## config.mk

```make
export PLATFORM = asap7
export DESIGN_NAME = b_req_responder
export DESIGN_NICKNAME = d
export VERILOG_FILES = /design/src/rtl/b_req_responder.sv
export SDC_FILE = /design/constraint.sdc
export NUM_CORES = 1
export LEC_CHECK = 0
export BUFFER_PORTS_ARGS = -buffer_cell BUFx2_ASAP7_75t_R
export CAP_MARGIN = 0
export CORE_ASPECT_RATIO = 0.6
export CORE_MARGIN = 0.75
export CORE_UTILIZATION = 25
export CORNER = WC
export DETAILED_ROUTE_END_ITERATION = 12
export GPL_TIMING_DRIVEN = 0
export HOLD_SLACK_MARGIN = 2.0
export SLEW_MARGIN = 5
export SYNTH_ARGS = -nofsm -noshare
export SYNTH_HDL_FRONTEND = slang
export SYNTH_SLANG_ARGS = --single-unit
```

## constraint.sdc

```tcl
# times in ps, capacitances in fF
create_clock -name clk -period 535 [get_ports clk]
set_input_delay 26.75 -clock clk [delete_from_list [all_inputs] [get_ports clk]]
set_output_delay 26.75 -clock clk [all_outputs]
set_load 1 [all_outputs]
```

## src/rtl/b_req_responder.sv

```systemverilog
// B-side request endpoint: buffers incoming requests in a FIFO, reads memory
// for each one in order and returns address+data on a ready/valid channel.
module b_req_responder #(
  parameter int ADDR_W     = 12,
  parameter int DATA_W     = 32,
  parameter int FIFO_DEPTH = 8
) (
  input  logic                          clk,
  input  logic                          rst_n,
  input  logic                          Valid,
  input  logic [ADDR_W-1:0]             Address,
  output logic                          mem_rd_en,
  output logic [ADDR_W-1:0]             mem_rd_addr,
  input  logic [DATA_W-1:0]             mem_rd_data,
  output logic                          resp_valid,
  input  logic                          resp_ready,
  output logic [ADDR_W-1:0]             resp_addr,
  output logic [DATA_W-1:0]             resp_data,
  output logic [$clog2(FIFO_DEPTH):0]   fifo_level,
  output logic                          overflow_err,
  output logic [7:0]                    drop_cnt
);

  localparam int PTR_W = $clog2(FIFO_DEPTH);
  localparam logic [PTR_W:0] FULL_LEVEL = (PTR_W+1)'(FIFO_DEPTH);

  typedef enum logic [1:0] {IDLE, WAIT, RESP} state_t;

  state_t            state;
  logic [ADDR_W-1:0] fifo_mem [FIFO_DEPTH];
  logic [PTR_W-1:0]  wr_ptr;
  logic [PTR_W-1:0]  rd_ptr;
  logic              fifo_empty;
  logic              fifo_full;
  logic              pop;
  logic              push;
  logic              drop;

  // A pop frees a slot in the same cycle, so a full FIFO can still accept a push.
  assign fifo_empty  = (fifo_level == '0);
  assign fifo_full   = (fifo_level == FULL_LEVEL);
  assign pop         = (state == IDLE) && !fifo_empty;
  assign push        = Valid && (!fifo_full || pop);
  assign drop        = Valid && fifo_full && !pop;
  assign mem_rd_en   = pop;
  assign mem_rd_addr = pop ? fifo_mem[rd_ptr] : '0;

  always_ff @(posedge clk) begin
    if (!rst_n) begin
      state        <= IDLE;
      wr_ptr       <= '0;
      rd_ptr       <= '0;
      fifo_level   <= '0;
      resp_valid   <= 1'b0;
      resp_addr    <= '0;
      resp_data    <= '0;
      overflow_err <= 1'b0;
      drop_cnt     <= '0;
    end else begin
      if (push) begin
        fifo_mem[wr_ptr] <= Address;
        wr_ptr           <= wr_ptr + 1'b1;
      end
      if (pop) begin
        rd_ptr <= rd_ptr + 1'b1;
      end
      case ({push, pop})
        2'b10:   fifo_level <= fifo_level + 1'b1;
        2'b01:   fifo_level <= fifo_level - 1'b1;
        default: fifo_level <= fifo_level;
      endcase

      // Dropped requests are remembered until the next reset; the counter saturates.
      if (drop) begin
        overflow_err <= 1'b1;
        if (drop_cnt != 8'hFF) begin
          drop_cnt <= drop_cnt + 1'b1;
        end
      end

      case (state)
        IDLE: begin
          if (pop) begin
            resp_addr <= fifo_mem[rd_ptr];
            state     <= WAIT;
          end
        end
        WAIT: begin
          resp_data  <= mem_rd_data;
          resp_valid <= 1'b1;
          state      <= RESP;
        end
        RESP: begin
          if (resp_ready) begin
            resp_valid <= 1'b0;
            state      <= IDLE;
          end
        end
        default: state <= IDLE;
      endcase
    end
  end

endmodule

```

## asap7_excerpts/config.mk

```make
# Some lines of asap7/config.mk
# The design's config.mk overrides what is set with ?=.
export DONT_USE_CELLS          = *x1p*_ASAP7* *xp*_ASAP7*
export DONT_USE_CELLS          += SDF* ICG*
export IO_PLACER_H             ?= M4
export IO_PLACER_V             ?= M5
export MIN_ROUTING_LAYER       ?= M2
export MIN_CLK_ROUTING_LAYER   ?= M4
export MAX_ROUTING_LAYER       ?= M7
```

## asap7_excerpts/tech.lef

```lef
# Some lines of asap7/lef/asap7_tech_1x_201209.lef
LAYER M1
  TYPE ROUTING ;
  DIRECTION VERTICAL ;
  PITCH 0.036 ;
  WIDTH 0.018 ;
END M1
LAYER M2
  TYPE ROUTING ;
  DIRECTION HORIZONTAL ;
  WIDTH 0.018 ;
  PITCH 0.045 0.036 ;
END M2
LAYER M3
  TYPE ROUTING ;
  DIRECTION VERTICAL ;
  PITCH 0.036 ;
  WIDTH 0.018 ;
END M3
LAYER M4
  TYPE ROUTING ;
  DIRECTION HORIZONTAL ;
  PITCH 0.048 ;
  WIDTH 0.024 ;
END M4
LAYER M5
  TYPE ROUTING ;
  DIRECTION VERTICAL ;
  PITCH 0.048 ;
  WIDTH 0.024 ;
END M5
LAYER M6
  TYPE ROUTING ;
  DIRECTION HORIZONTAL ;
  PITCH 0.064 ;
  WIDTH 0.032 ;
END M6
LAYER M7
  TYPE ROUTING ;
  DIRECTION VERTICAL ;
  PITCH 0.064 ;
  WIDTH 0.032 ;
  TYPE ROUTING ;
  DIRECTION VERTICAL ;
END M7
# Some lines of asap7/lef/asap7sc7p5t_28_R_1x_220121a.lef
SITE asap7sc7p5t
  CLASS CORE ;
  SIZE 0.054 BY 0.270 ;
END asap7sc7p5t
```

## asap7_excerpts/setRC.tcl

```tcl
# Some lines of asap7/setRC.tcl
# kohm/um and fF/um, for estimates until the routed wires are extracted.
set_layer_rc -layer M2 -resistance 4.62311E-02 -capacitance 1.84542E-01
set_layer_rc -layer M3 -resistance 3.63251E-02 -capacitance 1.53955E-01
set_layer_rc -layer M4 -resistance 2.03083E-02 -capacitance 1.89434E-01
set_layer_rc -layer M5 -resistance 1.93005E-02 -capacitance 1.71593E-01
set_layer_rc -layer M6 -resistance 1.18619E-02 -capacitance 1.76146E-01
set_layer_rc -layer M7 -resistance 1.25311E-02 -capacitance 1.47030E-01
set_wire_rc -signal -resistance 3.23151E-02 -capacitance 1.73323E-01
set_wire_rc -clock -resistance 5.13971E-02 -capacitance 1.44549E-01
```

## asap7_excerpts/cells.lib

```liberty
/* Parts of the Liberty data used for synthesis and timing (excerpt, values as in the source). It
   holds, for a selection of cell families, the type with the most total area after synthesis. It
   also covers part of the worst setup path after layout. Delay tables are given for some arcs of
   that path. The other tables are samples, cut to their first index points. Units and nominal
   conditions, the same in each file, are given once. Other cells, attributes and tables are
   omitted. */
/* asap7/lib/NLDM/asap7sc7p5t_AO_RVT_SS_nldm_211120.lib.gz */
library (asap7sc7p5t_AO_RVT_SS_nldm_211120) {
  delay_model : table_lookup;
  capacitive_load_unit (1,ff);
  leakage_power_unit : "1pW";
  time_unit : "1ps";
  voltage_unit : "1V";
  nom_temperature : 100;
  nom_voltage : 0.63;
  operating_conditions (PVT_0P63V_100C) {
    process : 1;
    temperature : 100;
    voltage : 0.63;
  }
  power_lut_template (power_template_7x7_x1) {
    variable_1 : input_transition_time;
    variable_2 : total_output_net_capacitance;
  }
  cell (AO21x1_ASAP7_75t_R) {
    area : 0.08748;
    leakage_power () {
      value : 1595.57;
    }
    pin (Y) {
      direction : output;
      function : "(A1 * A2) + (B)";
      internal_power () {
        related_pin : "B";
        when : "(!A1 * !A2)";
        rise_power (power_template_7x7_x1) {
          index_1 ("5, 10, 20");
          index_2 ("0.72, 1.44, 2.88");
          values ( \
            "0.0825674, 0.085276, 0.087346", \
            "0.0801757, 0.0829891, 0.0852547", \
            "0.0757783, 0.0782676, 0.0810863" \
          );
        }
      }
    }
    pin (A1) {
      direction : input;
      capacitance : 0.514506;
    }
    pin (A2) {
      direction : input;
      capacitance : 0.528252;
    }
    pin (B) {
      direction : input;
      capacitance : 0.529141;
    }
  }
}
/* asap7/lib/NLDM/asap7sc7p5t_INVBUF_RVT_SS_nldm_220122.lib.gz */
library (asap7sc7p5t_INVBUF_RVT_SS_nldm_211120) {
  lu_table_template (delay_template_7x7_x1) {
    variable_1 : input_net_transition;
    variable_2 : total_output_net_capacitance;
  }
  cell (BUFx2_ASAP7_75t_R) {
    area : 0.0729;
    leakage_power () {
      value : 1885.9;
    }
    pin (Y) {
      direction : output;
      function : "A";
      timing () {
        related_pin : "A";
        timing_sense : positive_unate;
        timing_type : combinational;
        cell_rise (delay_template_7x7_x1) {
          index_1 ("5, 10, 20, 40, 80, 160, 320");
          index_2 ("1.44, 2.88, 5.76, 11.52, 23.04, 46.08, 92.16");
          values ( \
            "24.4071, 29.7048, 39.3654, 58.0474, 95.0163, 168.819, 316.285", \
            "26.3042, 31.6256, 41.1868, 59.9505, 96.839, 170.67, 318.201", \
            "29.897, 35.1704, 44.8399, 63.53, 100.531, 174.337, 321.807", \
            "36.702, 41.9959, 51.6744, 70.2806, 107.291, 181.112, 328.579", \
            "46.8935, 52.3365, 62.1418, 80.8792, 117.768, 191.583, 339.081", \
            "60.9308, 66.7068, 76.5867, 95.437, 132.318, 205.994, 353.48", \
            "79.8397, 86.3696, 96.8407, 115.442, 152.355, 226.391, 373.977" \
          );
        }
      }
    }
    pin (A) {
      direction : input;
      capacitance : 0.5065;
    }
  }
  cell (INVx1_ASAP7_75t_R) {
    area : 0.04374;
    leakage_power () {
      value : 707.158;
    }
    pin (Y) {
      direction : output;
      function : "!A";
      timing () {
        related_pin : "A";
        timing_sense : negative_unate;
        timing_type : combinational;
        cell_fall (delay_template_7x7_x1) {
          index_1 ("5, 10, 20, 40, 80, 160, 320");
          index_2 ("0.72, 1.44, 2.88, 5.76, 11.52, 23.04, 46.08");
          values ( \
            "8.10077, 11.6397, 18.61, 32.5206, 60.4052, 116.053, 227.272", \
            "10.0385, 13.475, 20.5114, 34.4091, 62.2385, 117.783, 229.035", \
            "13.3213, 17.2632, 24.2587, 38.2193, 66.037, 121.527, 232.688", \
            "17.9629, 23.5335, 31.9242, 45.8725, 73.6283, 129.002, 240.03", \
            "24.2246, 32.2549, 44.0278, 61.344, 89.3587, 144.255, 254.776", \
            "32.7812, 43.8698, 60.0924, 84.6722, 119.795, 176.055, 286.655", \
            "43.8774, 59.4999, 82.2933, 116.631, 166.354, 236.966, 349.355" \
          );
        }
      }
    }
    pin (A) {
      direction : input;
      capacitance : 0.578766;
    }
  }
}
/* asap7/lib/NLDM/asap7sc7p5t_SEQ_RVT_SS_nldm_220123.lib */
library (asap7sc7p5t_SEQ_RVT_SS_nldm_220123) {
  power_lut_template (passive_power_template_7x1) {
    variable_1 : input_transition_time;
  }
  cell (DFFHQNx1_ASAP7_75t_R) {
    area : 0.2916;
    leakage_power () {
      value : 3148.24;
    }
    pin (QN) {
      direction : output;
      function : "IQN";
    }
    pin (CLK) {
      direction : input;
      capacitance : 0.446638;
      internal_power () {
        when : "(!D * !QN)";
        fall_power (passive_power_template_7x1) {
          index_1 ("5, 10");
          values ( \
            "0.451302, 0.449199" \
          );
        }
      }
    }
    pin (D) {
      direction : input;
      capacitance : 0.524726;
    }
    ff (IQN,IQNN) {
      clocked_on : "CLK";
      next_state : "!D";
    }
  }
}
/* asap7/lib/NLDM/asap7sc7p5t_SIMPLE_RVT_SS_nldm_211120.lib.gz */
library (asap7sc7p5t_SIMPLE_RVT_SS_nldm_211120) {
  cell (AND3x1_ASAP7_75t_R) {
    area : 0.08748;
    leakage_power () {
      value : 1507.8;
    }
    pin (Y) {
      direction : output;
      function : "(A * B * C)";
    }
    pin (A) {
      direction : input;
      capacitance : 0.548668;
    }
    pin (B) {
      direction : input;
      capacitance : 0.511133;
    }
    pin (C) {
      direction : input;
      capacitance : 0.510343;
    }
  }
}
```

== After elaboration in Yosys (flattened, before gate mapping) ==
Memories as Yosys holds them, arrays and structs flattened. A register that Yosys moved wholly into a read port is not among the register bits.
Cells that the tools add are included.

* $add $sub $neg: 5
* Equality and inequality tests: 8
* Muxes and demuxes: 12
* Reductions and logical operators: 16

{| class="wikitable"
|+ Operator list
! kind !! number
|-
| 12-bit 2-to-1 mux || 1
|-
| 8-bit by 1-bit adder with 8-bit output (second input constant) || 1
|-
| 8-bit inequality test (second input constant) || 1
|-
| 4-bit case mux with 2 select lines || 1
|-
| 2-bit AND reduction || 4
|-
| 3-bit by 1-bit adder with 3-bit output (second input constant) || 2
|-
| 3-bit 2-to-1 mux || 2
|-
| 2-bit case mux with 3 select lines || 1
|-
| 4-bit by 1-bit adder with 4-bit output (second input constant) || 1
|-
| 2-bit by 1-bit == test with 1-bit output (second input constant) || 2
|-
| 2-bit == test (second input constant) || 2
|-
| 4-bit == test (second input constant) || 1
|-
| 1-bit logical AND || 4
|-
| 4-bit zero test || 1
|-
| 1-bit 2-to-1 mux || 4
|-
| 2-bit 2-to-1 mux || 2
|-
| 2-bit inequality test (second input constant) || 2
|-
| 2-bit nonzero test || 2
|-
| 4-bit by 1-bit subtractor with 4-bit output (second input constant) || 1
|-
| 1-bit zero test || 3
|-
| 2-bit zero test || 1
|-
| 1-bit case mux with 2 select lines || 1
|-
| 1-bit logical OR || 1
|}

* Bits in registers: 66
* Bits in writable memories: 96
* Input bits: 48
* Output and inout bits: 71
* Memories kept: 1

{| class="wikitable"
|+ Memory list
! memory !! words !! bits a word !! read ports !! clocked after Yosys merged registers in !! wr ports !! line !! RTL
|-
| fifo_mem || 8 || 12 || 1 || 1 || 1 || 30 || <nowiki>logic [ADDR_W-1:0] fifo_mem [FIFO_DEPTH];</nowiki>
|}

== Logic depth before layout (Yosys ltp) ==
* Depth after elaboration: 8
* Gate-level depth with buffers: 8
* Mapped depth without buffers: 6

== Worst setup path before layout ==
Ideal clock, no wire load.

* Kind: register to register
* From: register fifo_level[3]
* To: register fifo_level[2]
* Library setup time: 29.9 ps
* Data arrival time: 415.6 ps
* Path slack: 89.5 ps
* Stages on the path, launching flop included: 7
* Period minus slack after synthesis: 445.5 ps
* Cells stage by stage: DFFHQNx1 > AND4x2 > NOR3x1 > FAx1 > NOR2x1 > AO221x1 > OAI21x1

* Word-level cells in the longest chain between the ends: 7
* Elaborated cells between the ends (all ways): 11
* Classes of those cells: eq/ne: 3; mux: 1; reduce/logical: 7

{| class="wikitable"
|+ Ends and longest elaborated chain
! element !! line !! RTL
|-
| start: declaration || 19 || <nowiki>output logic [$clog2(FIFO_DEPTH):0] fifo_level,</nowiki>
|-
| start signal: assignment || 68 || <nowiki>2'b10: fifo_level <= fifo_level + 1'b1;</nowiki>
|-
| start signal: assignment || 69 || <nowiki>2'b01: fifo_level <= fifo_level - 1'b1;</nowiki>
|-
| start signal: assignment || 70 || <nowiki>default: fifo_level <= fifo_level;</nowiki>
|-
| 4-bit zero test || 40 || <nowiki>assign fifo_empty = (fifo_level == '0);</nowiki>
|-
| 1-bit zero test || 42 || <nowiki>assign pop = (state == IDLE) && !fifo_empty;</nowiki>
|-
| 1-bit logical AND || 42 ||
|-
| 1-bit logical OR || 43 || <nowiki>assign push = Valid && (!fifo_full || pop);</nowiki>
|-
| 1-bit logical AND || 43 ||
|-
| 2-bit by 1-bit == test with 1-bit output or 2-bit == test (tied branches) || 67 || <nowiki>case ({push, pop})</nowiki>
|-
| 4-bit case mux with 2 select lines or 2-bit nonzero test (tied branches) || - ||
|}

Parallel ways exist; a longest one is shown, timed or not.
A chain may end at the register's enable or synchronous reset.

== Use of the excerpt's cells after synthesis ==
{| class="wikitable"
|+ Cells by type
! cell type !! number !! area (sq um)
|-
| DFFHQNx1 || 165 || 48.114
|-
| AO21x1 || 162 || 14.172
|-
| AND3x1 || 79 || 6.911
|-
| INVx1 || 151 || 6.605
|-
| BUFx2 || 79 || 5.759
|-
| types not in the excerpt (31) || 311 || 32.834
|-
| all cells || 947 || 114.395
|}

== Cell delays on the worst setup path of the routed design ==
Loads are pin plus wire capacitance. Wire resistance can move a delay away from a plain table lookup.

* Kind: register to output
* Launch clock arrival: 113.9 ps

{| class="wikitable"
|+ Arcs
! cell type !! arc !! edges !! wire delay to the input (ps) !! input transition (ps) !! fanout !! load (fF) !! cell delay (ps)
|-
| DFFHQNx1 || CLK to QN || rise to rise || 0.0 || 19.4 || 3 || 2.48 || 90.8
|-
| INVx1 || A to Y || rise to fall || 0.1 || 53.8 || 3 || 2.27 || 31.9
|-
| BUFx4f || A to Y || fall to fall || 0.2 || 35.8 || 10 || 8.70 || 44.7
|-
| BUFx4f || A to Y || fall to fall || 2.3 || 31.7 || 10 || 8.94 || 43.7
|-
| AO21x1 || A2 to Y || fall to fall || 0.9 || 31.6 || 1 || 1.59 || 41.3
|-
| AOI22x1 || B1 to Y || fall to rise || 0.3 || 24.3 || 2 || 2.83 || 36.5
|-
| AND3x1 || C to Y || rise to rise || 0.9 || 66.1 || 1 || 1.24 || 49.5
|-
| BUFx2 || A to Y || rise to rise || 0.2 || 28.8 || 1 || 1.21 || 32.0
|}

* Data arrival time: 489.3 ps
* Data required time: 508.2 ps
* Path slack: 18.9 ps

==> flow_results.org <==
** Outcome
- Run status :: finished, final reports clean

** STA
- Shortest period the worst path allows :: between 500 and 600 ps
- The final-report max-slew violation count was 0.
- Largest clock skew in the final design :: approximately 8.9 ps
- Worst-case headroom to the max-slew limit :: 58.9%
- Final setup vio count :: 0
- Max Clk Rate :: 1940 MHz
- In the post-route analysis, the smallest setup slack over all paths is approximately 19 ps.
- Actual slew at the worst max-slew pin :: 131 ps
- Number of hold violations in the final report :: 0
- The worst path uses 96.5% of the clock period.
- Setup repair after global routing missed its margin :: false

** Clock tree
- The number of clock buffers added by TritonCTS is 17.
- CTS tree :: built
- Worst-skew pair later-pin latency :: around 120 ps
- CTS placed an instance of BUFx8_ASAP7_75t_R at the clock tree root.
- Counting along the longest clock path gives a buffer depth of 2.
- Clock slew at reported path FFs :: between 15 and 20 ps
- For this design, the sink count on the clock tree is 165.
- In this run the number of H-tree levels came out at 4.

** Global route
- Across every metal layer, demand over resource in global routing totals 6.91%.
- Entering global routing, the biggest net connects 17 pins.
- The first global-routing pass estimated 4450 um of wire.
- Global routing consumed, on the M4 layer, around 2.5% of the routing resources.
- Layer with the highest usage after global routing :: M2
- Via count of the first global-routing pass :: slightly above 8000
- M3 track demand over resource :: 11.9%
- Overflow after GRT :: 0
- Global-route track usage on M2 :: between 15 and 20%

** Floorplanning
- The floorplan step set the die width to slightly below 30 um.
- Pin placement for this block handled 119 I/O pins.
- The die covers 526 um2.
- Initial standard-cell utilization of the core :: about a quarter
- Height of the die :: around 18 um
- The region available for standard cell placement spans about 450 um2.
- Num rows :: 61

** Logic synthesis
- After synthesis the cells add up to 114 um2.
- Synth warnings :: 1
- After synthesis the netlist holds a flip-flop and latch count of 165.
- Fraction of post-synthesis cell area in the top cell type by area :: 42.1%
- In the post-synthesis netlist, the cell with the most instances is DFFHQNx1_ASAP7_75t_R.
- Of all flip-flops after synthesis, the portion carrying an async set or reset was 0%.
- Nets in the synthesized netlist :: 996
- The number of different library cells used by synthesis comes to 36.
- Synthesized area per cell :: roughly 0.12 um2
- After technology mapping, the gate count stands at approximately 950.
- The most used flip-flop cell after synthesis is DFFHQNx1_ASAP7_75t_R.
- Post-synthesis sequential area ratio :: about 42%
- Yosys attributes the largest share of cell area to DFFHQNx1_ASAP7_75t_R (42%), AO21x1_ASAP7_75t_R (12%), AND3x1_ASAP7_75t_R (6.0%).
- The synthesized design spends more area on one cell type than any other, namely DFFHQNx1_ASAP7_75t_R.
- Sorting the synthesized cells by how often they occur yields DFFHQNx1_ASAP7_75t_R (165), AO21x1_ASAP7_75t_R (162), INVx1_ASAP7_75t_R (151).

** Final layout
- Multi-input logic area :: between 50 and 60 um2
- Number of non-filler instances in the completed layout :: 1315
- The net count of the finished layout is 1199.
- Relative to the synthesized area, the layout overhead comes to 22.2%.
- Final instance area :: approximately 140 um2
- Share of post-route cells with drive strength above 1 :: roughly two fifths
- Cells fill between 30% and 40% of the core in the end.
- Registers take between 40 and 50 um2.
- The layout has approximately 2100 filler cells.
- The number of antenna diodes in the final layout is 0.

** Place
- Placement Setup Slack :: 43.9 ps
- Half-perimeter wire length of the detailed placement result :: between 2000 and 2500 um
- The number of placed instances, taps included, is about 1200.
- Placed cell area :: roughly 130 um2
- Number of buffers inserted by port buffering :: 117
- Global placement routability congestion :: approximately 0.58

** Hold path
- Hold WC Path Type :: input port to flop

** Setup path
- Last element of the critical path :: mem_rd_addr[8]
- Worst flop-to-flop path startpoint :: fifo_level[3]$_SDFFE_PN0P_
- STA puts the critical path data required time at about 500 ps.
- STA classifies the critical path endpoint as an output port.
- In this run the worst path has a maximum fanout of 10.
- Critical path start-end classification :: flop to output port
- Reg2Reg Capture Point :: fifo_level[2]$_SDFFE_PN0P_
- R2R setup slack :: between 50 and 60 ps
- The worst setup path is launched from a flop.
- Data arrives at the worst endpoint at roughly 500 ps.
- Logic depth of the worst register-to-register path :: 6

** Power and ir drop
- Power density over the cells :: 9310 nW/um2
- The design draws roughly 1.3 mW.
- VDD sags by at most around 3.1 mV.
- Leakage power figure :: 1850 nW

** Detailed routing
- Vias after detailed routing :: roughly 9100
- After detailed routing, the average wire length per cell comes to between 2 and 2.5 um.
- Number of vias per cell :: approximately 7
- Router iterations before antenna repair :: 4
- After detailed routing, the number of remaining DRC violations is 0.
- Once detail routing completed, the nets flagged for antenna violations numbered 0.
- In this run, the number of DRC markers left after iteration 0 of detailed routing was ~180.
- Aggregate routed wire length :: 3020 um

** Run
- The tool flagged a number of max-cap violations equal to 0.
## flip-flops by register name, summed over array words and instances, names as in the netlist, 2 cells and up, named ones only
name	cells
drop_cnt	8
fifo_level	4
fifo_mem	96
rd_ptr	3
resp_addr	12
resp_data	32
state	2
wr_ptr	3
## critical path: stages (launching register included)
cell and delay, ps:
DFFHQNx1_ASAP7_75t_R 91, INVx1_ASAP7_75t_R 32, BUFx4f_ASAP7_75t_R 45, BUFx4f_ASAP7_75t_R 44, AO21x1_ASAP7_75t_R 41, AOI22x1_ASAP7_75t_R 37
AND3x1_ASAP7_75t_R 49, BUFx2_ASAP7_75t_R 32
## layout by cell type, fill, tap and decap left out, types with 2 or more instances in the layout
cell type	synthesis	layout
INVx1_ASAP7_75t_R	151	151
BUFx2_ASAP7_75t_R	79	258
DFFHQNx1_ASAP7_75t_R	165	164
OR3x1_ASAP7_75t_R	33	33
AND3x1_ASAP7_75t_R	79	79
AO32x1_ASAP7_75t_R	12	12
XNOR2x2_ASAP7_75t_R	2	2
AOI21x1_ASAP7_75t_R	5	5
OAI21x1_ASAP7_75t_R	6	6
AO21x1_ASAP7_75t_R	162	162
AND2x2_ASAP7_75t_R	70	70
AND5x1_ASAP7_75t_R	5	5
NAND2x2_ASAP7_75t_R	3	4
OA21x2_ASAP7_75t_R	32	32
NOR3x1_ASAP7_75t_R	2	2
BUFx6f_ASAP7_75t_R	5	6
BUFx4f_ASAP7_75t_R	2	8
AND4x1_ASAP7_75t_R	2	2
OR4x1_ASAP7_75t_R	6	6
BUFx3_ASAP7_75t_R	24	29
INVx3_ASAP7_75t_R	0	2
BUFx16f_ASAP7_75t_R	0	16
NAND2x1_ASAP7_75t_R	7	6
BUFx10_ASAP7_75t_R	0	2
AND4x2_ASAP7_75t_R	2	2
OA211x2_ASAP7_75t_R	35	35
AOI22x1_ASAP7_75t_R	25	25
NOR2x1_ASAP7_75t_R	22	22
## through the flow
stage	setup TNS (ps)	hold slack (ps)
floorplan	0	39.5
global placement	0	73.7
detailed placement	0	74.6
CTS	-0.0890	3.36
global route	0	5.01
finish	0	7.26
## kinds of logic after synthesis
group	share of synthesized area, %
compound gates	24.8
xor+xnor	0.421
fa+ha+maj	0.178
buf+inv	13.8
flops	42.1
simple gates	18.7
## repair_timing
action / CTS / global route
endpoints found under the setup margin: 11 / 12
setup buffers: 0 / 5
cloned: 0 / 0
hold endpoints to repair: 135 / 0
gates resized for setup: 6 / 7
hold buffers: 62 / 0
## report_power, final
| part | total (mW) | internal (mW) | switching, mW |
|---|---|---|---|
| logic | 0.522 | 0.279 | 0.241 |
| registers | 0.445 | 0.413 | 0.0310 |
| clock network | 0.334 | 0.212 | 0.122 |
| total | 1.30 | 0.905 | 0.394 |
## layout make-up
class	count	area share [%]
buffer	111	6.67
clock buffer	27	4.89
clock inverter	4	0.261
inverter	152	4.79
multi-input combinational	519	36.2
sequential	165	34.4
tap	153	3.19
timing repair buffer	184	9.60
## layer usage
metal / wire, um / up-vias
M6: 0 / 0
M3: 1260 / 536
M2: 1360 / 4894
M5: 109 / 0
M4: 290 / 145
M1: - / 3510
M7: 0 / -
## worst min path at each step
stage | endpoint | cells after the start | start
after floorplan | fifo_mem[1][10]$_DFFE_PP_ | 1 | Address[10]
after global placement | state[1]$_SDFFE_PN0P_ | 3 | resp_ready
after detailed placement | state[1]$_SDFFE_PN0P_ | 3 | resp_ready
after CTS | wr_ptr[1]$_SDFFE_PN0P_ | 4 | Valid
after global routing | wr_ptr[1]$_SDFFE_PN0P_ | 4 | Valid
final | wr_ptr[1]$_SDFFE_PN0P_ | 4 | Valid
(Power assumes the default switching activity.)
